**src/rtl/isa_pkg.sv**
```systemverilog
// Shared ISA definitions for the 4-stage core and its instruction issue unit.
// Contents: opcode values, the canonical NOP word, instruction field bit
// positions, the issue FSM state type, and opcode classification helpers.
package isa_pkg;

   localparam logic [5:0] OP_ADD  = 6'b000000;
   localparam logic [5:0] OP_SUB  = 6'b000001;
   localparam logic [5:0] OP_LOAD = 6'b000010;
   localparam logic [5:0] OP_HALT = 6'b111110;
   localparam logic [5:0] OP_NOP  = 6'b111111;

   // Opcode 0 is a real ADD, so bubbles must use this all-ones-opcode word.
   localparam logic [31:0] NOP_WORD = 32'hFC00_0000;

   localparam int OPC_MSB = 31;
   localparam int OPC_LSB = 26;
   localparam int RD_MSB  = 25;
   localparam int RD_LSB  = 21;
   localparam int RS1_MSB = 20;
   localparam int RS1_LSB = 16;
   localparam int RS2_MSB = 15;
   localparam int RS2_LSB = 11;
   localparam int IMM_MSB = 15;
   localparam int IMM_LSB = 0;

   typedef enum logic [2:0] {
      ST_IDLE,
      ST_RUN,
      ST_STALL,
      ST_DRAIN,
      ST_DONE
   } issue_state_t;

   function automatic logic is_writer(input logic [5:0] opcode);
      return (opcode == OP_ADD) || (opcode == OP_SUB) || (opcode == OP_LOAD);
   endfunction

   function automatic logic reads_rs1(input logic [5:0] opcode);
      return (opcode == OP_ADD) || (opcode == OP_SUB) || (opcode == OP_LOAD);
   endfunction

   function automatic logic reads_rs2(input logic [5:0] opcode);
      return (opcode == OP_ADD) || (opcode == OP_SUB);
   endfunction

endpackage

```
**src/rtl/hazard_scoreboard.sv**
```systemverilog
// Read-after-write scoreboard for the issue unit.
// Keeps the destination registers of the last HAZARD_DIST-1 issue slots and
// flags a hazard when the candidate word reads any of them.
// Ports: clk, reset (async, active high), flush (clear all entries),
//        shift (advance one issue slot), wr_valid/wr_rd (entry shifted in),
//        rs1/rs2 + rs1_used/rs2_used (candidate sources), hazard (match).
module hazard_scoreboard #(
   parameter int HAZARD_DIST = 2
) (
   input  logic       clk,
   input  logic       reset,
   input  logic       flush,
   input  logic       shift,
   input  logic       wr_valid,
   input  logic [4:0] wr_rd,
   input  logic [4:0] rs1,
   input  logic [4:0] rs2,
   input  logic       rs1_used,
   input  logic       rs2_used,
   output logic       hazard
);

   localparam int ENTRIES = HAZARD_DIST - 1;

   generate
      if (ENTRIES > 0) begin : g_sb
         logic [ENTRIES-1:0] vld;
         logic [4:0]         rd_q [ENTRIES];

         always_ff @(posedge clk or posedge reset) begin
            if (reset) begin
               vld <= '0;
               for (int i = 0; i < ENTRIES; i++) rd_q[i] <= '0;
            end else if (flush) begin
               vld <= '0;
            end else if (shift) begin
               vld[0]  <= wr_valid;
               rd_q[0] <= wr_rd;
               for (int i = 1; i < ENTRIES; i++) begin
                  vld[i]  <= vld[i-1];
                  rd_q[i] <= rd_q[i-1];
               end
            end
         end

         // r0 is compared like any other register; the core does not hardwire it.
         always_comb begin
            hazard = 1'b0;
            for (int i = 0; i < ENTRIES; i++) begin
               if (vld[i] && ((rs1_used && (rd_q[i] == rs1)) ||
                              (rs2_used && (rd_q[i] == rs2))))
                  hazard = 1'b1;
            end
         end
      end else begin : g_none
         assign hazard = 1'b0;
      end
   endgenerate

endmodule

```
**src/rtl/instr_issue_unit.sv**
```systemverilog
// Instruction issue unit: loadable program store + PC feeding the 4-stage
// core one 32-bit word per clock, inserting NOP bubbles on RAW hazards (the
// core has no forwarding) and draining the pipeline with NOPs after HALT.
// Ports: clk, reset (async, active high); prog_we/prog_addr/prog_wdata
//        (store write, honoured in IDLE/DONE only); start; instruction_out,
//        issue_valid, pc_out, busy, done.
// Optional: define ISSUE_STATS_EN to add bubble_count / issued_count outputs
//        (saturating 16-bit, cleared on reset and on an accepted start).
//
// state    | meaning
// ---------+-----------------------------------------------------------
// ST_IDLE  | waiting for start after reset; store writable
// ST_RUN   | issuing one program word per cycle
// ST_STALL | holding PC, issuing bubbles until the hazard clears
// ST_DRAIN | HALT seen, issuing NOPs so the last word reaches writeback
// ST_DONE  | run complete; store writable, start re-runs from PC 0
module instr_issue_unit
   import isa_pkg::*;
#(
   parameter int DEPTH        = 64,
   parameter int HAZARD_DIST  = 2,
   parameter int DRAIN_CYCLES = 3
) (
   input  logic                     clk,
   input  logic                     reset,
   input  logic                     prog_we,
   input  logic [$clog2(DEPTH)-1:0] prog_addr,
   input  logic [31:0]              prog_wdata,
   input  logic                     start,
   output logic [31:0]              instruction_out,
   output logic                     issue_valid,
   output logic [$clog2(DEPTH)-1:0] pc_out,
   output logic                     busy,
   output logic                     done
`ifdef ISSUE_STATS_EN
  ,output logic [15:0]              bubble_count,
   output logic [15:0]              issued_count
`endif
);

   localparam int AW = $clog2(DEPTH);
   localparam int CW = (DRAIN_CYCLES > 1) ? $clog2(DRAIN_CYCLES) : 1;

   issue_state_t   state, state_d;
   logic [AW-1:0]  pc, pc_d;
   logic           end_flag, end_d;
   logic [CW-1:0]  cnt, cnt_d;
   logic [31:0]    instr_d;
   logic           valid_d;
   logic           sb_shift, sb_wr, sb_flush, hazard;
   logic           bubble, run_start;

   logic [31:0]    prog_mem [DEPTH];
   logic [31:0]    cur_word;
   logic [5:0]     cur_op;
   logic           cur_halt;

   assign cur_word = prog_mem[pc];
   assign cur_op   = cur_word[OPC_MSB:OPC_LSB];
   // Past the last store word the run ends as if HALT were there.
   assign cur_halt = end_flag || (cur_op == OP_HALT);

   always_ff @(posedge clk) begin
      if (prog_we && ((state == ST_IDLE) || (state == ST_DONE)))
         prog_mem[prog_addr] <= prog_wdata;
   end

   hazard_scoreboard #(.HAZARD_DIST(HAZARD_DIST)) u_sb (
      .clk      (clk),
      .reset    (reset),
      .flush    (sb_flush),
      .shift    (sb_shift),
      .wr_valid (sb_wr),
      .wr_rd    (cur_word[RD_MSB:RD_LSB]),
      .rs1      (cur_word[RS1_MSB:RS1_LSB]),
      .rs2      (cur_word[RS2_MSB:RS2_LSB]),
      .rs1_used (reads_rs1(cur_op)),
      .rs2_used (reads_rs2(cur_op)),
      .hazard   (hazard)
   );

   always_ff @(posedge clk or posedge reset) begin
      if (reset) begin
         state           <= ST_IDLE;
         pc              <= '0;
         end_flag        <= 1'b0;
         cnt             <= '0;
         instruction_out <= NOP_WORD;
         issue_valid     <= 1'b0;
      end else begin
         state           <= state_d;
         pc              <= pc_d;
         end_flag        <= end_d;
         cnt             <= cnt_d;
         instruction_out <= instr_d;
         issue_valid     <= valid_d;
      end
   end

   always_comb begin
      state_d   = state;
      pc_d      = pc;
      end_d     = end_flag;
      cnt_d     = cnt;
      instr_d   = NOP_WORD;
      valid_d   = 1'b0;
      sb_shift  = 1'b0;
      sb_wr     = 1'b0;
      sb_flush  = 1'b0;
      bubble    = 1'b0;
      run_start = 1'b0;
      case (state)
         ST_IDLE, ST_DONE: begin
            if (start) begin
               run_start = 1'b1;
               sb_flush  = 1'b1;
               state_d   = ST_RUN;
               pc_d      = '0;
               end_d     = 1'b0;
            end
         end
         ST_RUN, ST_STALL: begin
            sb_shift = 1'b1;
            if (cur_halt) begin
               state_d = ST_DRAIN;
               cnt_d   = CW'(DRAIN_CYCLES - 1);
            end else if (hazard) begin
               state_d = ST_STALL;
               bubble  = 1'b1;
            end else begin
               state_d = ST_RUN;
               instr_d = cur_word;
               valid_d = 1'b1;
               sb_wr   = is_writer(cur_op);
               if (pc == AW'(DEPTH - 1)) end_d = 1'b1;
               else                      pc_d  = pc + AW'(1);
            end
         end
         ST_DRAIN: begin
            sb_shift = 1'b1;
            if (cnt == '0) state_d = ST_DONE;
            else           cnt_d   = cnt - CW'(1);
         end
         default: state_d = ST_IDLE;
      endcase
   end

   assign pc_out = pc;
   assign busy   = (state == ST_RUN) || (state == ST_STALL) || (state == ST_DRAIN);
   assign done   = (state == ST_DONE);

`ifdef ISSUE_STATS_EN
   always_ff @(posedge clk or posedge reset) begin
      if (reset) begin
         bubble_count <= '0;
         issued_count <= '0;
      end else if (run_start) begin
         bubble_count <= '0;
         issued_count <= '0;
      end else begin
         if (bubble && (bubble_count != 16'hFFFF)) bubble_count <= bubble_count + 16'd1;
         if (valid_d && (issued_count != 16'hFFFF)) issued_count <= issued_count + 16'd1;
      end
   end
`endif

endmodule

```
**config.mk**
```make
export PLATFORM = ihp-sg13g2
export DESIGN_NAME = instr_issue_unit
export DESIGN_NICKNAME = d
export VERILOG_FILES = /design/src/rtl/isa_pkg.sv /design/src/rtl/hazard_scoreboard.sv /design/src/rtl/instr_issue_unit.sv
export SDC_FILE = /design/constraint.sdc
export NUM_CORES = 2
export LEC_CHECK = 0
export BUFFER_PORTS_ARGS = -buffer_cell sg13g2_buf_2
export CORE_ASPECT_RATIO = 1.1
export CORE_MARGIN = 25
export CORE_UTILIZATION = 62
export CTS_CLUSTER_SIZE = 7
export DETAILED_ROUTE_END_ITERATION = 8
export PLACE_DENSITY = 0.82
export SYNTH_ARGS = -nofsm -noshare
export SYNTH_HDL_FRONTEND = slang
export SYNTH_SLANG_ARGS = --single-unit
```
**constraint.sdc**
```tcl
create_clock -name clk -period 3 [get_ports clk]
set_input_delay 0.15 -clock clk [delete_from_list [all_inputs] [get_ports clk]]
set_output_delay 0.15 -clock clk [all_outputs]
set_load 0.05 [all_outputs]
```
# == Word-level counts from Yosys, hierarchy flattened ==
# Memory sizes are Yosys's and may differ from the RTL's.
# Index checks and enable logic that the tools add are counted.
# classes
addsub,2
n_eq_ne,18
n_mux,35
n_bitwise,1
reduce_logical,25
# ops
op,n
2-to-1 mux 32 bit,3
2-to-1 mux 6 bit,4
2-to-1 mux 1 bit,18
inequality test 2 bit (second input constant),8
== test 6 bit (second input constant),2
one-hot mux 6 bit (2 select lines),1
== test 5 bit,2
AND reduction 5 bit,2
one-hot mux 3 bit (3 select lines),1
2-to-1 mux 2 bit,4
logical OR 1 bit,7
adder 6 x 1 -> 6 bit (second input constant),1
== test 3 x 2 -> 1 bit (second input constant),2
== test 6 x 1 -> 1 bit (second input constant),1
== test 6 x 2 -> 1 bit (second input constant),1
zero test 6 bit,1
2-to-1 mux 3 bit,2
nonzero test 2 bit,3
logical AND 1 bit,4
one-hot mux 2 bit (2 select lines),1
AND reduction 2 bit,2
OR reduction 2 bit,2
== test 3 x 1 -> 1 bit (second input constant),1
== test 3 bit (second input constant),1
other kinds (7),7
# totals
register_bits,51
ramBits,2048
input_bits,42
output_inout_bits,41
wordCells,90
n_memories,1
# mem_list
name,depth,word_bits,rd,rd_ports_with_merged_regs,write_ports,line,text
prog_mem,64,32,1,0,1,instr_issue_unit.sv:53,logic [31:0] prog_mem [DEPTH];

# == Depth between registers and ports, before layout ==
# An unclocked memory read counts as a cell.
# logic_depth
depth_word,13
depth_mapped,20
ltp_nobuf,11

# == Modules after synthesis ==
# A second synthesis with hierarchy kept.
# unflattened
hier_cells,5871
area_unflattened_um2,175959.5
# by_module_without_submodules
module,instances,cells_each,area_per_inst_um2,seq_area_each_um2
instr_issue_unit,1,5840,175333.6,102533.6
hazard_scoreboard,1,31,626.0,293.9

# == Worst setup path before layout ==
# Ideal clock, no wire load.
# synth_path
path_kind,flip-flop to flip-flop
start,reg pc[1] (netlist: pc_out[1])
end,reg pc[0] (netlist: pc_out[0])
setup_time_ns,0.139
arrival_ns,2.213
required_ns,2.861
setup_slack_ns,0.648
stages_incl_launch_ff,17
n_path_buf,5
synth_period_minus_slack_ns,2.352
path_cell_list,dfrbpq_1 -> buf_8 -> buf_8 -> mux2_1 -> mux4_1 -> and2_1 -> nor4_1 -> mux2_1 -> nor4_1 -> nand4_1 -> nor2b_2 -> buf_8 -> nand3_1 -> buf_8 -> inv_8 -> buf_16 -> a221oi_1
# synth_via
elab_chain_cells,10
# synth_rtl
item,line,text
from (decl),instr_issue_unit.sv:45,"logic [AW-1:0] pc, pc_d;"
from (signal assigned),instr_issue_unit.sv:92,pc <= pc_d;
memory read (64 x 32 bit),--,
== test 6 x 1 -> 1 bit or zero test 6 bit (tied branches),"isa_pkg.sv:39, isa_pkg.sv:43",
logical OR 1 bit,"isa_pkg.sv:39, isa_pkg.sv:43",
logical OR 1 bit,isa_pkg.sv:39,return (opcode == OP_ADD) || (opcode == OP_SUB) || (opcode == OP_LOAD);
logical AND 1 bit,hazard_scoreboard.sv:50,if (vld[i] && ((rs1_used && (rd_q[i] == rs1)) ||
logical OR 1 bit,hazard_scoreboard.sv:50,
logical AND 1 bit,hazard_scoreboard.sv:50,
2-to-1 mux 1 bit,hazard_scoreboard.sv:50,
inequality test 2 bit (no line),--,
AND reduction 5 bit (no line) (*),--,
# Every way passes the cells marked *; elsewhere a longest branch is shown, timed or not.
# A chain may end at the register's enable or synchronous reset.

# == Worst setup path after layout ==
# layout_path
start,reg pc[3] (netlist: pc_out[3])
end,reg pc[3] (netlist: pc_out[3])
# layout_via
elab_chain_cells,10
# layout_rtl
item,line
memory read (64 x 32 bit),--
== test 6 x 1 -> 1 bit or zero test 6 bit (tied branches),"isa_pkg.sv:39, isa_pkg.sv:43"
logical OR 1 bit,"isa_pkg.sv:39, isa_pkg.sv:43"
logical OR 1 bit,isa_pkg.sv:39
logical AND 1 bit,hazard_scoreboard.sv:50
logical OR 1 bit,hazard_scoreboard.sv:50
logical AND 1 bit,hazard_scoreboard.sv:50
2-to-1 mux 1 bit,hazard_scoreboard.sv:50
inequality test 2 bit (no line),--
AND reduction 5 bit (no line),--
# Several ways; a longest one is shown, not always the timed one. The select of a mux whose other input is x is not followed.

==> report_table.html <==
<table>
<tr><th>Metric</th><th>Value</th></tr>
<tr><th colspan="2">Critical path</th></tr>
<tr><td>Crit path arrival time</td><td>3.27 ns</td></tr>
<tr><td>CP cell instances</td><td>buf_2, buf_2, nor2_1, buf_1, a22oi_1, nand4_1, nand4_1, buf_1, xor2_1, nand3_1, or3_1, nand3_1, buf_4, inv_8, buf_1, a221oi_1</td></tr>
<tr><td>Cell with the largest stage delay on the worst path</td><td>nor2_1</td></tr>
<tr><td>Peak fanout along the critical path</td><td>8</td></tr>
<tr><td>Most prevalent standard cell on the critical path</td><td>buf_1</td></tr>
<tr><td>Worst setup SP type</td><td>register</td></tr>
<tr><td>Data required, critical path</td><td>3.30 ns</td></tr>
<tr><td>Type of destination of the critical path</td><td>register</td></tr>
<tr><td>Slowest Stage Delay on Critical Path</td><td>0.38 ns</td></tr>
<tr><td>Type of the worst setup path</td><td>register to register</td></tr>
<tr><td>Category of cells accounting for the largest share of critical-path delay</td><td>simple AND/OR/NAND/NOR gates</td></tr>
<tr><td>Number of buffers and inverters on the critical path</td><td>7</td></tr>
<tr><th colspan="2">Clock network</th></tr>
<tr><td>Clock tree from TritonCTS</td><td>done</td></tr>
<tr><td>Source-to-sink clock delay at the later pin of the worst-skew pair</td><td>0.46 ns</td></tr>
<tr><td>Number of H-tree branching levels</td><td>6</td></tr>
<tr><td>Number of buffers created by CTS</td><td>381</td></tr>
<tr><td>CTS Sinks</td><td>2099</td></tr>
<tr><td>Post-CTS clock slew at the launch and capture registers of the worst setup and hold paths</td><td>0.02 ns</td></tr>
<tr><td>Buffer depth of the longest clock path</td><td>4</td></tr>
<tr><td>CTS root buf</td><td>buf_16</td></tr>
<tr><th colspan="2">Logic synthesis</th></tr>
<tr><td>Cell type with the largest total area after synthesis</td><td>dfrbpq_1</td></tr>
<tr><td>Top FF cell, synth</td><td>dfrbpq_1</td></tr>
<tr><td>Most used standard cell by instance count after synthesis</td><td>mux2_1</td></tr>
<tr><td>Cell area after synthesis</td><td>0.177 mm^2</td></tr>
<tr><td>Leading post-synthesis cells by instance count</td><td>mux2_1, dfrbpq_1, mux4_1</td></tr>
<tr><td>Netlist cell types</td><td>38</td></tr>
<tr><td>Cells after synthesis</td><td>6256</td></tr>
<tr><td>Top-area cell type share of the netlist area</td><td>58.2%</td></tr>
<tr><td>Post-synthesis sequential area ratio</td><td>58.2%</td></tr>
<tr><td>Synth top area cells</td><td>dfrbpq_1, mux2_1, mux4_1</td></tr>
<tr><td>Average size of a mapped cell</td><td>28.3 um^2</td></tr>
<tr><td>Synthesis Warnings</td><td>1</td></tr>
<tr><td>Flip-flop and latch count after synthesis</td><td>2099</td></tr>
<tr><th colspan="2">Place</th></tr>
<tr><td>Routability congestion estimate from global placement</td><td>0.521</td></tr>
<tr><td>Placement Setup Slack</td><td>-0.252 ns</td></tr>
<tr><td>Number of port buffers</td><td>82</td></tr>
<tr><td>Post-detailed-placement half-perimeter wirelength</td><td>285000 um</td></tr>
<tr><td>Cell total after placement</td><td>8664</td></tr>
<tr><th colspan="2">Detailed routing</th></tr>
<tr><td>Metal3 routed WL</td><td>172000 um</td></tr>
<tr><td>Detailed Routing Iterations Pass 1</td><td>7</td></tr>
<tr><td>Antenna-violating nets left</td><td>0</td></tr>
<tr><td>Total detailed-routing wirelength</td><td>392000 um</td></tr>
<tr><td>DRC</td><td>0</td></tr>
<tr><td>Routed wire length per instance</td><td>43.0 um</td></tr>
<tr><td>Starting DRC count in detailed routing</td><td>4167</td></tr>
<tr><td>Wire length on Metal2</td><td>203000 um</td></tr>
<tr><td>Amount of wire on Metal4 after detailed routing</td><td>16300 um</td></tr>
<tr><td>Total via count in the routed design</td><td>60094</td></tr>
<tr><td>Via/cell ratio</td><td>6.60</td></tr>
<tr><th colspan="2">Timing</th></tr>
<tr><td>Maximum operating frequency</td><td>337 MHz</td></tr>
<tr><td>Share of the cycle needed by the critical path after routing</td><td>98.8%</td></tr>
<tr><td>Skew final</td><td>0.0100 ns</td></tr>
<tr><td>Worst hold slack across all endpoints</td><td>0.225 ns</td></tr>
<tr><td>Worst slew pin tran</td><td>0.951 ns</td></tr>
<tr><td>Hold violation total from the final report</td><td>0</td></tr>
<tr><td>Slack of the critical path</td><td>0.0361 ns</td></tr>
<tr><td>Post-route minimum period</td><td>2.96 ns</td></tr>
<tr><td>Final setup violating endpoints</td><td>0</td></tr>
<tr><td>RSZ-0062 raised after global routing</td><td>false</td></tr>
<tr><td>Number of max-slew violations in the final report</td><td>0</td></tr>
<tr><td>Headroom to the max-slew limit</td><td>62.1%</td></tr>
<tr><td>Aggregate negative setup slack</td><td>0 ns</td></tr>
<tr><td>Max-fanout violation count</td><td>1</td></tr>
<tr><th colspan="2">Floorplanning</th></tr>
<tr><td>Core ar.</td><td>0.282 mm^2</td></tr>
<tr><td>Number of top-level pins</td><td>83</td></tr>
<tr><td>Initial core utilization</td><td>62.6%</td></tr>
<tr><td>Row cnt</td><td>147</td></tr>
<tr><td>Chip Width</td><td>559 um</td></tr>
<tr><td>Die Height</td><td>610 um</td></tr>
<tr><td>Number of tapcells</td><td>0</td></tr>
<tr><td>Die area</td><td>0.341 mm^2</td></tr>
<tr><th colspan="2">Finish</th></tr>
<tr><td>Final-layout fill cell count</td><td>9898</td></tr>
<tr><td>Share of post-route cells with drive strength above 1</td><td>8.89%</td></tr>
<tr><td>Layout-stage area growth over the synthesis result</td><td>20.3%</td></tr>
<tr><td>Final core occ</td><td>75.3%</td></tr>
<tr><td>Number of nets at the end of the flow</td><td>9124</td></tr>
<tr><td>Post-layout instance count excluding filler cells</td><td>9102</td></tr>
<tr><th colspan="2">Run</th></tr>
<tr><td>Max capacitance violation total</td><td>0</td></tr>
<tr><th colspan="2">Power and ir drop</th></tr>
<tr><td>Power density cells</td><td>434 mW/mm^2</td></tr>
<tr><td>Largest voltage drop on the vdd net</td><td>13.8 mV</td></tr>
<tr><td>Static leakage</td><td>6.12 uW</td></tr>
<tr><th colspan="2">Outcome</th></tr>
<tr><td>Run status</td><td>finished, violations left</td></tr>
<tr><td>Violations in the final reports</td><td>fanout limit</td></tr>
<tr><th colspan="2">Worst hold path</th></tr>
<tr><td>Hold crit path type</td><td>input port to async pin</td></tr>
<tr><th colspan="2">Global routing</th></tr>
<tr><td>Overflow left after global routing</td><td>0</td></tr>
<tr><td>Vias in the first global route</td><td>62854</td></tr>
<tr><td>Wire length of the first global-routing pass</td><td>553000 um</td></tr>
<tr><td>Initial antenna violation count</td><td>3</td></tr>
<tr><td>Total global routing track utilization</td><td>14.4%</td></tr>
<tr><td>Maximum number of pins on one net before global-route repair</td><td>17</td></tr>
</table>
[registers in the layout (all words and copies together) (netlist names)]
signal / flops
issue_valid: 1
state: 3
u_sb.g_sb.rd_q: 5
instruction_out: 32
prog_mem: 2048
end_flag: 1
u_sb.g_sb.vld: 1
pc_out: 6
cnt: 2
[layer usage]
layer / vias to the layer above / GRT usage (%) / share of wire [%]
Metal3: 1832 / 23.0 / 44
Metal4: 52 / 0.792 / 4.2
Metal5: - / 0.0840 / 0.25
Metal2: 29376 / 34.9 / 52
Metal1: 28834 / - / -
[kinds of logic (layout without fill, tap and decap cells)]
family	count (synthesis)	in the layout	synth area share, %
other	1	2049	0.00411
flip-flops	2099	2099	58.2
multiplexers	2749	2749	34.4
buffers and inverters	777	1575	4.22
AO/OA/AOI/OAI	133	133	0.784
AND/OR/NAND/NOR	490	490	2.40
XOR/XNOR	7	7	0.0575
[cells in the final DEF, fill, tap and decap left out, types with 4 or more instances in the layout]
cell	n
buf_8	31
nor2_2	4
nor2b_1	32
or3_1	4
nand2b_1	36
nor2b_2	5
nand3_1	33
inv_1	19
tiehi	2048
o21ai_1	44
buf_1	731
nand4_1	18
nand2_1	85
dfrbpq_1	2098
nor2_1	152
a21oi_1	28
and2_1	45
mux2_1	2206
xor2_1	4
mux4_1	543
nor3_1	18
a221oi_1	17
a21o_1	5
or2_1	10
nor4_2	7
dlygate4sd3_1	33
nor4_1	27
a22oi_1	39
buf_4	63
and3_1	7
buf_16	401
buf_2	294
[path summary, 6_finish.rpt]
check | start | to | slack, ns | depth (start not counted)
max | pc_out[3] | pc_out[3] | 0.04 | 16
min | reset | instruction_out[4] | 0.22 | 2
max reg2reg | pc_out[3] | pc_out[3] | 0.04 | 16
min reg2reg | prog_mem[61][24] | prog_mem[61][24] | 0.31 | 1
max in group asynchronous | reset | instruction_out[22] | 2.07 | 5
min in group clk | prog_addr[1] | prog_mem[14][3] | 0.24 | 4
[layout make-up]
cell class                      instances  area (um^2)  share of cell area (%)
Sequential cell                      2099       103000                    48.4
Inverter                               21          134                  0.0631
Tie cell                             2048        14900                    6.99
Timing Repair Buffer                 1152        10200                    4.78
Clock buffer                          401        18200                    8.55
Clock inverter                          1         5.44                 0.00256
Antenna cell                            1         5.44                 0.00256
Multi-Input combinational cell       3379        66500                    31.3
[timing repair]
item                       4_1_cts  5_1_grt
gates resized for setup          2        8
setup buffers                    2        0
hold endpoints to repair       270        0
setup endpoints to repair       42       33
pin swaps                        0        1
hold buffers                    33        0
[metrics by stage]
stage / total power (uW) / cell area, um^2
2_1_floorplan: 59800 / 192000
3_3_place_gp: 63100 / 194000
3_5_place_dp: 63400 / 194000
4_1_cts: 91800 / 213000
5_1_grt: 94200 / 213000
6_report: 92300 / 213000
[where the power goes]
| part | total, uW | switching (uW) | internal, uW |
|---|---|---|---|
| combinational | 18000 | 7190 | 10800 |
| sequential | 45700 | 1670 | 44100 |
| clock | 28600 | 9160 | 19400 |
| total | 92300 | 18000 | 74300 |
Note: power is estimated with default switching activity, not from simulation.
